<file path="src/rtl/imem_loader_pkg.sv">
// rtl/imem_loader_pkg.sv - shared types and constants for the instruction-memory loader
// Contents: loader state enum, error-code constants, default geometry.
package imem_loader_pkg;

    localparam int DEPTH_DEF  = 256;
    localparam int ADDR_W_DEF = 8;
    localparam int DATA_W_DEF = 32;

    localparam logic [1:0] ERR_NONE     = 2'b00;
    localparam logic [1:0] ERR_OVERFLOW = 2'b01;
    localparam logic [1:0] ERR_CSUM     = 2'b10;

    // CHECK is only ever entered when the checksum option is built in.
    typedef enum logic [2:0] {
        IDLE,
        CLEAR,
        LOAD,
        CHECK,
        FINISH,
        RUN,
        ERR
    } state_t;

endpackage

</file>
<file path="src/rtl/imem_loader_csum.sv">
// rtl/imem_loader_csum.sv - modular running sum of image words with compare
// Ports:
//   clk_i, rst_i   clock, asynchronous active-high reset
//   clear_i        zero the sum (start of a new load)
//   add_i          accumulate data_i this cycle
//   data_i         stream word; also the value compared against the sum
//   match_o        data_i equals the current sum
module imem_loader_csum
    import imem_loader_pkg::*;
#(
    parameter int DATA_W = DATA_W_DEF
) (
    input  logic              clk_i,
    input  logic              rst_i,
    input  logic              clear_i,
    input  logic              add_i,
    input  logic [DATA_W-1:0] data_i,
    output logic              match_o
);

    logic [DATA_W-1:0] sum;

    always_ff @(posedge clk_i or posedge rst_i) begin
        if (rst_i) begin
            sum <= '0;
        end else if (clear_i) begin
            sum <= '0;
        end else if (add_i) begin
            sum <= sum + data_i;
        end
    end

    assign match_o = (data_i == sum);

endmodule

</file>
<file path="src/rtl/imem_loader.sv">
// rtl/imem_loader.sv - boot-time instruction-memory clear/load and CPU start sequencer
// Option macro: IMEM_LOADER_CHECKSUM_EN (adds trailing checksum word and CHECK state)
// Ports:
//   clk_i, rst_i                 clock, asynchronous active-high reset
//   go_i                         pulse: begin clear+load (honoured in IDLE, RUN, ERR)
//   data_i, valid_i, last_i      image word stream; ready_o is the handshake return
//   we_o, waddr_o, wdata_o       registered instruction-memory write port
//   cpu_rst_o, start_o           CPU reset and start controls
//   done_o                       image resident and CPU running
//   error_o                      00 none, 01 overflow, 10 checksum mismatch
//   word_count_o                 image words written
module imem_loader
    import imem_loader_pkg::*;
#(
    parameter int DEPTH  = DEPTH_DEF,
    parameter int ADDR_W = ADDR_W_DEF,
    parameter int DATA_W = DATA_W_DEF
) (
    input  logic              clk_i,
    input  logic              rst_i,
    input  logic              go_i,
    input  logic [DATA_W-1:0] data_i,
    input  logic              valid_i,
    input  logic              last_i,
    output logic              ready_o,
    output logic              we_o,
    output logic [ADDR_W-1:0] waddr_o,
    output logic [DATA_W-1:0] wdata_o,
    output logic              cpu_rst_o,
    output logic              start_o,
    output logic              done_o,
    output logic [1:0]        error_o,
    output logic [ADDR_W:0]   word_count_o
);

    localparam logic [ADDR_W-1:0] LAST_ADDR = ADDR_W'(DEPTH - 1);
    localparam logic [ADDR_W-1:0] ADDR_ONE  = {{(ADDR_W-1){1'b0}}, 1'b1};
    localparam logic [ADDR_W:0]   CNT_ONE   = {{ADDR_W{1'b0}}, 1'b1};

    state_t            state;
    logic [ADDR_W-1:0] addr;

`ifdef IMEM_LOADER_CHECKSUM_EN
    logic csum_match;
    logic csum_clear;

    assign csum_clear = go_i && ((state == IDLE) || (state == RUN) || (state == ERR));

    imem_loader_csum #(
        .DATA_W (DATA_W)
    ) u_csum (
        .clk_i   (clk_i),
        .rst_i   (rst_i),
        .clear_i (csum_clear),
        .add_i   ((state == LOAD) && valid_i),
        .data_i  (data_i),
        .match_o (csum_match)
    );
`endif

    always_ff @(posedge clk_i or posedge rst_i) begin
        if (rst_i) begin
            state        <= IDLE;
            addr         <= '0;
            ready_o      <= 1'b0;
            we_o         <= 1'b0;
            waddr_o      <= '0;
            wdata_o      <= '0;
            cpu_rst_o    <= 1'b1;
            start_o      <= 1'b0;
            done_o       <= 1'b0;
            error_o      <= ERR_NONE;
            word_count_o <= '0;
        end else begin
            we_o <= 1'b0;
            case (state)
                // Restart is allowed from rest states only; the CPU goes back
                // into reset on the same edge that leaves RUN.
                IDLE, RUN, ERR: begin
                    if (go_i) begin
                        state        <= CLEAR;
                        addr         <= '0;
                        word_count_o <= '0;
                        error_o      <= ERR_NONE;
                        cpu_rst_o    <= 1'b1;
                        start_o      <= 1'b0;
                        done_o       <= 1'b0;
                        ready_o      <= 1'b0;
                    end
                end
                CLEAR: begin
                    we_o    <= 1'b1;
                    waddr_o <= addr;
                    wdata_o <= '0;
                    addr    <= addr + ADDR_ONE;   // wraps to 0 for LOAD
                    if (addr == LAST_ADDR) begin
                        state   <= LOAD;
                        ready_o <= 1'b1;
                    end
                end
                LOAD: begin
                    if (valid_i) begin
                        we_o         <= 1'b1;
                        waddr_o      <= addr;
                        wdata_o      <= data_i;
                        addr         <= addr + ADDR_ONE;
                        word_count_o <= word_count_o + CNT_ONE;
                        // last_i wins at the top address: a full-depth image is legal.
                        if (last_i) begin
`ifdef IMEM_LOADER_CHECKSUM_EN
                            state   <= CHECK;
`else
                            state   <= FINISH;
                            ready_o <= 1'b0;
`endif
                        end else if (addr == LAST_ADDR) begin
                            state   <= ERR;
                            error_o <= ERR_OVERFLOW;
                            ready_o <= 1'b0;
                        end
                    end
                end
`ifdef IMEM_LOADER_CHECKSUM_EN
                // The checksum word is consumed but never written to memory.
                CHECK: begin
                    if (valid_i) begin
                        ready_o <= 1'b0;
                        if (csum_match) begin
                            state <= FINISH;
                        end else begin
                            state   <= ERR;
                            error_o <= ERR_CSUM;
                        end
                    end
                end
`endif
                // The final image write is on the port during this cycle, so
                // the CPU leaves reset only once it has landed.
                FINISH: begin
                    state     <= RUN;
                    cpu_rst_o <= 1'b0;
                    start_o   <= 1'b1;
                    done_o    <= 1'b1;
                end
                default: begin
                    state <= IDLE;
                end
            endcase
        end
    end

endmodule

</file>
<file path="config.mk">
export PLATFORM = asap7
export DESIGN_NAME = imem_loader
export DESIGN_NICKNAME = d
export VERILOG_FILES = /design/src/rtl/imem_loader_pkg.sv /design/src/rtl/imem_loader_csum.sv /design/src/rtl/imem_loader.sv
export SDC_FILE = /design/constraint.sdc
export NUM_CORES = 1
export LEC_CHECK = 0
export ABC_AREA = 1
export BUFFER_PORTS_ARGS = -buffer_cell BUFx2_ASAP7_75t_R
export CAP_MARGIN = 5
export CORE_MARGIN = 0.75
export CORE_UTILIZATION = 49
export CORNER = TC
export DETAILED_ROUTE_END_ITERATION = 8
export PLACE_DENSITY = 0.75
export SLEW_MARGIN = 0
export SYNTH_ARGS = -nofsm -noshare
export SYNTH_HDL_FRONTEND = slang
export SYNTH_SLANG_ARGS = --single-unit
</file>
<file path="constraint.sdc">
# times in ps, capacitances in fF
create_clock -name clk_i -period 330 [get_ports clk_i]
set_input_delay 99 -clock clk_i [delete_from_list [all_inputs] [get_ports clk_i]]
set_output_delay 99 -clock clk_i [all_outputs]
set_load 2 [all_outputs]
</file>
; Word level (Yosys, flattened, before mapping)
; Index checks and enable logic that the tools add are counted.
[word_totals]
ff_bits = 66
input_bits = 37
output_inout_bits = 56
wordCells = 69
[classes]
n_addsub = 2
eq_ne = 12
mux = 32
n_reduce_logical = 13
[op_table]
columns = op, n
row1 = $pmux W32 S2, 1
row2 = $mux W32, 1
row3 = $mux W8, 3
row4 = $pmux W8 S3, 1
row5 = $mux W9, 2
row6 = $pmux W9 S2, 1
row7 = $pmux W8 S2, 1
row8 = $mux W3, 5
row9 = $pmux W3 S4, 1
row10 = $ne A2 B2 Y1 const B, 5
row11 = $reduce_and A5 Y1, 2
row12 = $add A9 B1 Y9 const B, 1
row13 = $eq A3 B3 Y1 const B, 3
row14 = $add A8 B1 Y8 const B, 1
row15 = $eq A8 B8 Y1 const B, 1
row16 = $mux W2, 4
row17 = $mux W1, 7
row18 = $pmux W1 S2, 3
row19 = $reduce_and A3 Y1, 2
row20 = $reduce_bool A2 Y1, 3
row21 = $pmux W2 S2, 1
row22 = $reduce_and A2 Y1, 2
row23 = $reduce_and A4 Y1, 1
row24 = $eq A3 B1 Y1 const B, 1
row25 = other kinds (6), 6

; Logic depth before layout (Yosys ltp)
; Gate-level depths: netlist of the first run.
[depth]
word_depth = 5
depth_mapped = 9
depth_no_buf = 8

; Least setup slack after synthesis of the first run
; Ideal clock, no wire load.
[synth_path]
kind = register to register
start = register state[1]
end = register word_count_o[0]
setup_ps = 18.9
arrival_time_ps = 269.3
t_required_ps = 311.1
setup_slack_ps = 41.8
stages_incl_launch_ff = 8
path_buffers = 1
synth_period_minus_slack_ps = 288.2
path_cell_list = DFFASRHQNx1 BUFx12f XOR2x1 OAI21x1 OAI21x1 NOR2x2 INVx5 OA21x2
[synth_between]
elab_chain_len = 4
word_cells_on_any_way = 10
cone_classes = eq/ne: 5 / mux: 1 / reduce/logical: 4
[synth_rtl]
columns = element, line_no
row1 = "start, declared", imem_loader.sv:40  ; state_t state;
row2 = "start signal, assigned", imem_loader.sv:63  ; state <= IDLE;
row3 = "start signal, assigned", imem_loader.sv:81  ; state <= CLEAR;
row4 = "start signal, assigned", imem_loader.sv:97  ; state <= LOAD;
row5 = $eq A3 B3 Y1 or $logic_not A3 Y1 (tied branches), imem_loader.sv:76  ; case (state)
row6 = $reduce_or A3 Y1, imem_loader.sv:76
row7 = $ne A2 B2 Y1 (no source line) or $reduce_bool A2 Y1 (tied branches), n/a
row8 = $reduce_and A3 Y1 (no source line), n/a
row9 = "end signal, assigned", imem_loader.sv:107  ; word_count_o <= word_count_o + CNT_ONE;
row10 = "end, declared", imem_loader.sv:33  ; output logic [ADDR_W:0] word_count_o
; Parallel ways exist; a longest one is shown, timed or not.
; A chain may end at the register's enable or synchronous reset.

; Worst setup path after layout of the first run
; Same ends and word-level chain as after synthesis.

==> results of run 1 <==
==> kinds of logic after synthesis <==
kind of cell           Yosys count
AO/OA/AOI/OAI                   91
XOR/XNOR                         9
buffers and inverters           93
flip-flops                      65
other                            2
AND/OR/NAND/NOR                105
==> through the flow <==
step	std cells	utilization (%)	setup WS (ps)	total power, mW
2_1_floorplan	429	-	41.8	0.863
3_3_place_gp	584	60.5	29.1	0.977
3_5_place_dp	584	60.5	23.7	0.984
4_1_cts	600	61.8	17.1	1.12
5_1_grt	600	61.8	4.03	1.16
6_report	600	61.8	16.0	1.11
==> synth_stat cells, drive strengths merged, types with 3 or more instances <==
| cell | number | area [sq um] |
|---|---|---|
| XOR2 | 8 | 1.30 |
| OA21 | 5 | 0.510 |
| BUF | 18 | 1.68 |
| AND3 | 38 | 3.32 |
| AOI21 | 8 | 0.933 |
| DFFASRHQN | 65 | 24.6 |
| AND2 | 10 | 0.875 |
| AO21 | 47 | 4.11 |
| INV | 75 | 3.35 |
| NAND2 | 27 | 2.48 |
| NOR2 | 25 | 2.42 |
| OAI21 | 30 | 3.50 |
| NAND3 | 3 | 0.481 |
==> final timing paths <==
| kind | from | end | slack [ps] | depth (start not counted) |
|---|---|---|---|---|
| worst max-delay path | state[1]$_DFFE_PP0P_ | word_count_o[0]$_DFFE_PP0P_ | 16 | 6 |
| min in group clk_i | error_o[0]$_DFFE_PP0P_ | error_o[0]$_DFFE_PP0P_ | 57 | 1 |
| worst max register to register | state[1]$_DFFE_PP0P_ | word_count_o[0]$_DFFE_PP0P_ | 16 | 6 |
| worst min-delay path | rst_i | wdata_o[22]$_DFFE_PP0P_ | 56 | 2 |
| max in group asynchronous | rst_i | addr[4]$_DFFE_PP0P_ | 179 | 3 |
| worst min register to register | error_o[0]$_DFFE_PP0P_ | error_o[0]$_DFFE_PP0P_ | 57 | 1 |
==> metal layers <==
| layer | share of wire [%] | GRT usage [%] |
|---|---|---|
| M6 | 0 | 0 |
| M7 | 0 | 0 |
| M5 | 4.3 | 3.44 |
| M4 | 12 | 3.16 |
| M2 | 38 | 20.0 |
| M3 | 46 | 16.2 |
==> registers in the layout (all words and copies together) (netlist names) <==
name / count
waddr_o: 8
state: 3
done_o: 1
addr: 8
error_o: 1
wdata_o: 32
cpu_rst_o: 1
we_o: 1
ready_o: 1
word_count_o: 9
==> power by group through the flow <==
stage / logic (mW) / clock network, mW / registers [mW]
2_1_floorplan: 0.516 / 0 / 0.347
3_3_place_gp: 0.614 / 0 / 0.363
3_5_place_dp: 0.619 / 0 / 0.366
4_1_cts: 0.621 / 0.136 / 0.358
5_1_grt: 0.650 / 0.144 / 0.363
6_report: 0.617 / 0.133 / 0.358
==> layout make-up <==
cell class / instances / area [sq um]
fill: 558 / 38.6
clock inverter: 2 / 0.146
clock buffer: 14 / 1.15
tap: 74 / 2.16
tie: 66 / 2.89
inverter: 75 / 3.37
sequential: 65 / 24.6
multi-input combinational: 205 / 20.5
timing repair buffer: 99 / 7.45
==> summary.txt, run 1 <==
Die
  – Die Ht: 11.6 um
  – Die area: 135 sq um
  – Die Span X: 11.6 um
  – I/O pin total: 93
  – FP Rows: 37
  – Placeable Area: 101 sq um
  – Starting Density: 49.8%

Global routing
  – First-pass GRT wire length: 1.53 mm
  – Gr usage total: 8.63%
  – Vias in the first global route: 3453
  – Grt ovf: 0
  – Largest net degree at the start of global routing: 42

Routing
  – ANT nets after route: 0
  – M2 Wirelength: 350 um
  – WL M4: 106 um
  – DR iter-0 viols: 99
  – Vias per inst: 5.96
  – Wire per inst: 1.53 um
  – Routed length on M3: 419 um
  – Final WL: 916 um
  – DRC errors left: 0
  – Vias: 3576
  – Detailed-router iteration count before antenna repair: 3

Timing
  – Unrepaired setup endpoints after global routing: false
  – Final min period: 314 ps
  – Worst-margin pin slew: 111 ps
  – Final setup TNS: 0 ps
  – Count of final setup violators: 0
  – Fin Hold WS: 56.0 ps
  – Worst Skew: 5.11 ps
  – Fin. max-slew vios: 0
  – Final Hold Vio Count: 0
  – Final period utilization: 95.1%
  – Fmax: 3.19 GHz
  – Relative slew slack: 65.2%

Logic synthesis
  – Yosys reg bits: 65
  – Netlist cell types: 27
  – Compound-Gate Fraction of Synth Area: 18.3%
  – Syn avg cell area: 0.138 sq um
  – Simple-gate share of the synthesized area: 19.6%
  – Top FF cell, synth: DFFASRHQNx1
  – Adder-Cell Fraction of Synth Area: 0%
  – Post-synth ARST share: 100%
  – Syn Inst Count: 365
  – Seq/Total Area, Yosys: 49.0%
  – XOR/XNOR share of the synthesized area: 2.90%
  – Largest family of logic cells by synthesized area: simple AND/OR/NAND/NOR gates
  – Post-synth design cell area: 50.3 sq um
  – Warnings from Yosys: 1

Critical path
  – Critical Path AT: 359 ps
  – Crit-path leading delay family: flip-flops
  – Worst-path cell with the longest stage delay: DFFASRHQNx1
  – Worst Path Max Fanout: 9
  – Crit path buf inv count: 1
  – Crit Path Category: reg2reg
  – Slowest Stage Delay on Critical Path: 104 ps
  – Critical Path Sink Type: flip-flop
  – CP Launch Type: flip-flop
  – WP data required: 375 ps
  – Most frequent CP cell: OAI21x1
  – CP Cell Sequence: XOR2x1 -> OAI21x1 -> OAI21x1 -> NOR2x2 -> INVx5 -> OA21x2

Clocking
  – Cts repair resizes: 0
  – Htree depth: 3
  – # hold bufs at CTS: 0
  – Clock sink count: 65
  – Num CTS Buffers: 9
  – Clock latency on the worst-skew pair: 62 ps
  – Clk pin slew, worst setup/hold paths: 31 ps
  – CTS Root Cell: BUFx2
  – Setup bufs post-CTS: 0
  – CTS max path bufs: 2
  – CTS tree: built

Power and ir drop
  – Leakage power total: 44.5 nW
  – PD cells: 17800 nW/um^2
  – Sw Ratio: 46.2%
  – Worst-case vdd ir drop: 0.00644 V
  – Internal: 0.596 mW
  – Clk pwr share: 12.0%
  – Sequential power share: 32.3%
  – Comb power frac: 55.7%
  – Sw power: 0.512 mW

Place
  – Post-detail-place hpwl: 692 um
  – Post-Place Cell Area: 61.0 sq um
  – I/O Buffers: 91
  – Gpl congestion: 0.540

Cells and area
  – Post-layout nets: 558
  – Commonest non-fill, non-tap cells in the layout: 104 x BUFx2, 72 x INVx1, 65 x DFFASRHQNx1, 65 x TIEHIx1, 47 x AO21x1
  – Antenna cells: 0
  – Area Growth Syn to Fin: 24.0%
  – Most common cell after layout, fill and taps aside: BUFx2
  – Final instance area: 62.3 sq um
  – Share of cells above drive strength 1: 27.9%

Outcome
  – Status: finished clean

Job
  – Max Cap Violations: 0

Hold path
  – Worst hold path class: in2async
(Power assumes the default switching activity.)
==> inputs of run 2 (changes only) <==
--- a/config.mk
+++ b/config.mk
@@ -9,10 +9,11 @@
 export BUFFER_PORTS_ARGS = -buffer_cell BUFx2_ASAP7_75t_R
 export CAP_MARGIN = 5
 export CORE_MARGIN = 0.75
-export CORE_UTILIZATION = 49
+export CORE_UTILIZATION = 55
 export CORNER = TC
 export DETAILED_ROUTE_END_ITERATION = 8
-export PLACE_DENSITY = 0.75
+export HOLD_SLACK_MARGIN = 15.0
+export PLACE_DENSITY = 0.79
 export SLEW_MARGIN = 0
 export SYNTH_ARGS = -nofsm -noshare
 export SYNTH_HDL_FRONTEND = slang
==> constraint.sdc (replaced) <==
# times in ps, capacitances in fF
create_clock -name clk_i -period 404 [get_ports clk_i]
set_input_delay 121.2 -clock clk_i [delete_from_list [all_inputs] [get_ports clk_i]]
set_output_delay 121.2 -clock clk_i [all_outputs]
set_load 2 [all_outputs]
==> run 2 against run 1 <==
Against the previous run: total power decreased by 17%; setup slack improved by 45 ps; via count grew 0.34%; routed wire length unchanged; largest cell class unchanged.
==> summary.txt, run 2 (synthesized netlist as in run 1, its figures left out) <==
Clocking
  – # hold bufs at CTS: 0
  – Cts repair resizes: 0
  – Num CTS Buffers: 9
  – Clk pin slew, worst setup/hold paths: 31 ps
  – Clock sink count: 65
  – CTS max path bufs: 2
  – CTS Root Cell: BUFx2
  – Setup bufs post-CTS: 0
  – Htree depth: 3
  – Clock latency on the worst-skew pair: 62 ps
  – CTS tree: built

Global routing
  – Grt ovf: 0
  – Vias in the first global route: 3512
  – Largest net degree at the start of global routing: 45
  – Gr usage total: 9.52%
  – First-pass GRT wire length: 1.52 mm

Timing
  – Final WS setup: 60.9 ps
  – Final period utilization: 84.9%
  – Final setup TNS: 0 ps
  – Count of final setup violators: 0
  – Final min period: 343 ps
  – Fin. max-slew vios: 0
  – Fmax: 2.91 GHz
  – Relative slew slack: 61.7%
  – Unrepaired setup endpoints after global routing: false
  – Final Hold Vio Count: 0
  – Worst-margin pin slew: 123 ps
  – Worst Skew: 5.12 ps

Place
  – Pre-CTS WS: 70.5 ps
  – Gpl congestion: 0.571
  – I/O Buffers: 91
  – Post-detail-place hpwl: 692 um

Critical path
  – Crit-path leading delay family: flip-flops
  – Worst-path cell with the longest stage delay: DFFASRHQNx1
  – Reg-to-reg slack, setup: 61 ps
  – Critical Path AT: 388 ps
  – WP data required: 449 ps
  – Reg2reg path depth: 6
  – WP depth: 6
  – Worst Path Max Fanout: 9
  – Most frequent CP cell: OAI21x1
  – Crit path buf inv count: 1
  – Slowest Stage Delay on Critical Path: 104 ps
  – Crit Path Category: reg2reg
  – CP Cell Sequence: XOR2x1 -> OAI21x1 -> OAI21x1 -> NOR2x2 -> INVx5 -> OA21x2
  – CP Launch Type: flip-flop
  – Worst r2r src: state[1]$_DFFE_PP0P_
  – Critical Path Sink Type: flip-flop
  – RR Endpoint: word_count_o[0]$_DFFE_PP0P_

Cells and area
  – Commonest non-fill, non-tap cells in the layout: 103 x BUFx2, 72 x INVx1, 65 x DFFASRHQNx1, 65 x TIEHIx1, 47 x AO21x1
  – Most common cell after layout, fill and taps aside: BUFx2
  – Largest Register: wdata_o
  – Post-layout nets: 557
  – Largest register FFs: 32
  – Regs by FF count: wdata_o (32), word_count_o (9)
  – Share of cells above drive strength 1: 27.8%
  – Antenna cells: 0
  – Area Growth Syn to Fin: 23.9%

Hold path
  – Hold Crit Depth: 1
  – Hold endpoint: waddr_o[0]$_DFFE_PP0P_
  – Worst hold path class: reg2reg
  – Hold path start: waddr_o[0]$_DFFE_PP0P_

Die
  – FP Rows: 35
  – Die area: 122 sq um
  – I/O pin total: 93
  – Die Ht: 11.1 um
  – Placeable Area: 89.8 sq um
  – Starting Density: 56.0%
  – Die Span X: 11.1 um

Power and ir drop
  – Internal: 0.497 mW
  – Sequential power share: 31.8%
  – Comb power frac: 54.7%
  – Worst-case vdd ir drop: 0.00567 V
  – Clk pwr share: 13.5%
  – PD cells: 14800 nW/um^2
  – Leakage power total: 44.7 nW
  – Total power: 0.919 mW
  – Sw power: 0.422 mW
  – Sw Ratio: 45.9%

Routing
  – Wire per inst: 1.54 um
  – Detailed-router iteration count before antenna repair: 3
  – ANT nets after route: 0
  – DRC errors left: 0
  – Routed length on M3: 445 um
  – DR iter-0 viols: 116
  – Vias per inst: 6.03
  – Final WL: 916 um
  – WL M4: 104 um
  – M2 Wirelength: 324 um
  – Vias: 3588

Job
  – Max Cap Violations: 0

Outcome
  – Status: finished clean
==> run 2: per-layer routing <==
metal / part of all wire, % / vias to the layer above / track usage, %
M7: 0 / - / 0
M6: 0 / 0 / 0
M5: 4.5 / 0 / 4.24
M4: 11 / 57 / 3.03
M3: 49 / 227 / 19.1
M2: 35 / 1922 / 20.6
M1: - / 1382 / -
==> run 2: area by class of cell <==
class                           instances  area [sq um]
Clock inverter                          1        0.0729
Multi-Input combinational cell        205          20.5
Tie cell                               66          2.89
Inverter                               75          3.37
Clock buffer                           15          1.46
Fill cell                             520          27.5
Tap cell                               70          2.04
Timing Repair Buffer                   98          7.30
Sequential cell                        65          24.6
==> run 2: how the worst max path moves through the flow <==
stage | to | startpoint | slack, ps
2_1_floorplan | cpu_rst_o$_DFFE_PP1P_ | rst_i | 34
3_3_place_gp | word_count_o[0]$_DFFE_PP0P_ | state[1]$_DFFE_PP0P_ | 80
3_5_place_dp | word_count_o[0]$_DFFE_PP0P_ | state[1]$_DFFE_PP0P_ | 70
4_1_cts | word_count_o[0]$_DFFE_PP0P_ | state[1]$_DFFE_PP0P_ | 63
5_1_grt | word_count_o[0]$_DFFE_PP0P_ | state[1]$_DFFE_PP0P_ | 48
6_report | word_count_o[0]$_DFFE_PP0P_ | state[1]$_DFFE_PP0P_ | 61
==> run 2: power groups by stage <==
stage | clock (mW) | combinational, mW | sequential, mW
CTS | 0.125 | 0.505 | 0.292
floorplan | 0 | 0.421 | 0.284
global placement | 0 | 0.497 | 0.297
detailed placement | 0 | 0.503 | 0.298
finish | 0.124 | 0.503 | 0.292
global route | 0.131 | 0.529 | 0.296
==> run 2: per-stage QoR <==
stage                     utilization (%)  cell area (sq um)  std cells  hold slack, ps
after floorplan                         -               53.1        429            56.0
after global placement               67.6               60.7        579            58.0
after detailed placement             67.6               60.7        579            58.3
after CTS                            69.3               62.3        595            56.6
after global routing                 69.3               62.3        595            58.5
final                                69.3               62.3        595            56.2
==> inputs of run 3 (changes only) <==
--- a/config.mk
+++ b/config.mk
@@ -9,11 +9,11 @@
 export BUFFER_PORTS_ARGS = -buffer_cell BUFx2_ASAP7_75t_R
 export CAP_MARGIN = 5
 export CORE_MARGIN = 0.75
-export CORE_UTILIZATION = 55
+export CORE_UTILIZATION = 49
 export CORNER = TC
 export DETAILED_ROUTE_END_ITERATION = 8
 export HOLD_SLACK_MARGIN = 15.0
-export PLACE_DENSITY = 0.79
+export PLACE_DENSITY = 0.75
 export SLEW_MARGIN = 0
 export SYNTH_ARGS = -nofsm -noshare
 export SYNTH_HDL_FRONTEND = slang
==> constraint.sdc (replaced) <==
# times in ps, capacitances in fF
create_clock -name clk_i -period 310 [get_ports clk_i]
set_input_delay 93 -clock clk_i [delete_from_list [all_inputs] [get_ports clk_i]]
set_output_delay 93 -clock clk_i [all_outputs]
set_load 2 [all_outputs]
==> run 3 against run 2 <==
Against the previous run: critical path depth shrank 1; final area is 1.9% higher; routed wire length up 3.8%; final cell count up 2.4%; setup slack got worse by 50 ps; first-iteration DRC count shrank 58%; via count is 0.92% higher; sequential cell count unchanged; total power is 36% higher; critical path type unchanged.
==> summary.txt, run 3 (synthesized netlist as in run 1, its figures left out) <==
Die
  – Die Span X: 11.6 um
  – FP Rows: 37
  – Placeable Area: 101 sq um
  – Die area: 135 sq um
  – Starting Density: 49.8%
  – Die Ht: 11.6 um
  – I/O pin total: 93

Timing
  – Final WS setup: 11.0 ps
  – Unrepaired setup endpoints after global routing: false
  – Fmax: 3.34 GHz
  – Final min period: 299 ps
  – Final period utilization: 96.4%
  – Count of final setup violators: 0
  – Fin Hold WS: 36.0 ps
  – Final Hold Vio Count: 0
  – Final setup TNS: 0 ps
  – Fin. max-slew vios: 0
  – Relative slew slack: 64.7%
  – Worst-margin pin slew: 113 ps
  – Worst Skew: 6.08 ps

Place
  – Gpl congestion: 0.558
  – Pre-CTS WS: 14.7 ps
  – Post-detail-place hpwl: 712 um
  – I/O Buffers: 91

Outcome
  – Status: finished clean

Routing
  – DRC errors left: 0
  – Vias: 3621
  – Wire per inst: 1.56 um
  – Vias per inst: 5.95
  – Detailed-router iteration count before antenna repair: 4
  – DR iter-0 viols: 49
  – Final WL: 951 um
  – ANT nets after route: 0

Clocking
  – CTS max path bufs: 2
  – CTS tree: built
  – # hold bufs at CTS: 0
  – Clock latency on the worst-skew pair: 63 ps
  – Clock sink count: 65
  – Num CTS Buffers: 9
  – CTS Root Cell: BUFx2
  – Setup bufs post-CTS: 0
  – Clk pin slew, worst setup/hold paths: 32 ps
  – Htree depth: 3
  – Cts repair resizes: 0

Cells and area
  – Share of cells above drive strength 1: 29.2%
  – Post-layout nets: 569
  – # fillers: 577
  – Area Growth Syn to Fin: 26.3%
  – Largest register FFs: 32
  – Commonest non-fill, non-tap cells in the layout: 100 x BUFx2, 72 x INVx1, 65 x DFFASRHQNx1, 65 x TIEHIx1, 47 x AO21x1
  – Final core utilization: 62.9%
  – Largest Register: wdata_o
  – Regs by FF count: wdata_o (32), word_count_o (9)
  – Antenna cells: 0
  – Most common cell after layout, fill and taps aside: BUFx2

Power and ir drop
  – Total power: 1.25 mW
  – PD cells: 19600 nW/um^2
  – Worst-case vdd ir drop: 0.00699 V
  – Leakage power total: 46.2 nW

Global routing
  – Vias in the first global route: 3447
  – Gr usage total: 9.00%
  – Largest net degree at the start of global routing: 45
  – First-pass GRT wire length: 1.58 mm
  – Grt ovf: 0

Job
  – Max Cap Violations: 0

Critical path
  – Reg-to-reg slack, setup: 11 ps
  – Worst Path Max Fanout: 23
  – Critical Path AT: 344 ps
  – WP data required: 355 ps
  – CP Launch Type: flip-flop
  – Worst r2r src: state[1]$_DFFE_PP0P_
  – Crit Path Category: reg2reg
  – Critical Path Sink Type: flip-flop
  – Reg2reg path depth: 5
  – RR Endpoint: wdata_o[16]$_DFFE_PP0P_

Hold path
  – Worst hold path class: in2async
==> run 3: changes by cell type in the layout (fill, tap and decap cells not counted), sizes merged <==
cell  previous run  this run
BUF            113       123
==> run 3: stage by stage <==
step | instance area (sq um) | cells
floorplan | 53.1 | 429
global placement | 61.4 | 589
detailed placement | 61.4 | 589
CTS | 62.9 | 603
global route | 63.5 | 609
finish | 63.5 | 609
==> run 3: power breakdown <==
group          total [mW]  internal, mW  switching (mW)
Sequential          0.372         0.326          0.0460
Combinational       0.711         0.282           0.429
Clock               0.163        0.0788          0.0840
==> run 3: area by class of cell <==
type	instances	area (sq um)	area share, %
Clock buffer	13	1.41	2.23
Clock inverter	1	0.0875	0.138
Inverter	75	3.37	5.31
Multi-Input combinational cell	205	20.5	32.3
Sequential cell	65	24.6	38.8
Tap cell	74	2.16	3.40
Tie cell	66	2.89	4.55
Timing Repair Buffer	110	8.41	13.3
==> run 3: per-layer routing <==
metal  share of wire [%]  wire (um)  GRT usage (%)
M2                    38        358           20.9
M3                    46        439           17.1
M4                    11        109           2.96
M5                   4.6         44           3.65
M6                     0          0              0
M7                     0          0              0
==> run 3: worst max path at each step <==
| stage | startpoint | endpoint | slack (ps) |
|---|---|---|---|
| floorplan | state[1]$_DFFE_PP0P_ | word_count_o[0]$_DFFE_PP0P_ | 22 |
| global placement | state[0]$_DFFE_PP0P_ | addr[4]$_DFFE_PP0P_ | 19 |
| detailed placement | state[0]$_DFFE_PP0P_ | addr[6]$_DFFE_PP0P_ | 15 |
| CTS | state[0]$_DFFE_PP0P_ | word_count_o[0]$_DFFE_PP0P_ | 6 |
| global route | state[1]$_DFFE_PP0P_ | wdata_o[10]$_DFFE_PP0P_ | 3 |
| finish | state[1]$_DFFE_PP0P_ | wdata_o[16]$_DFFE_PP0P_ | 11 |
==> run 3: worst max-delay path: stages (launching register included) <==
cell and delay (ps):
DFFASRHQNx1 95, NOR2x2 43, AO21x1 37, INVx1 37, BUFx6f 39, AO21x1 25
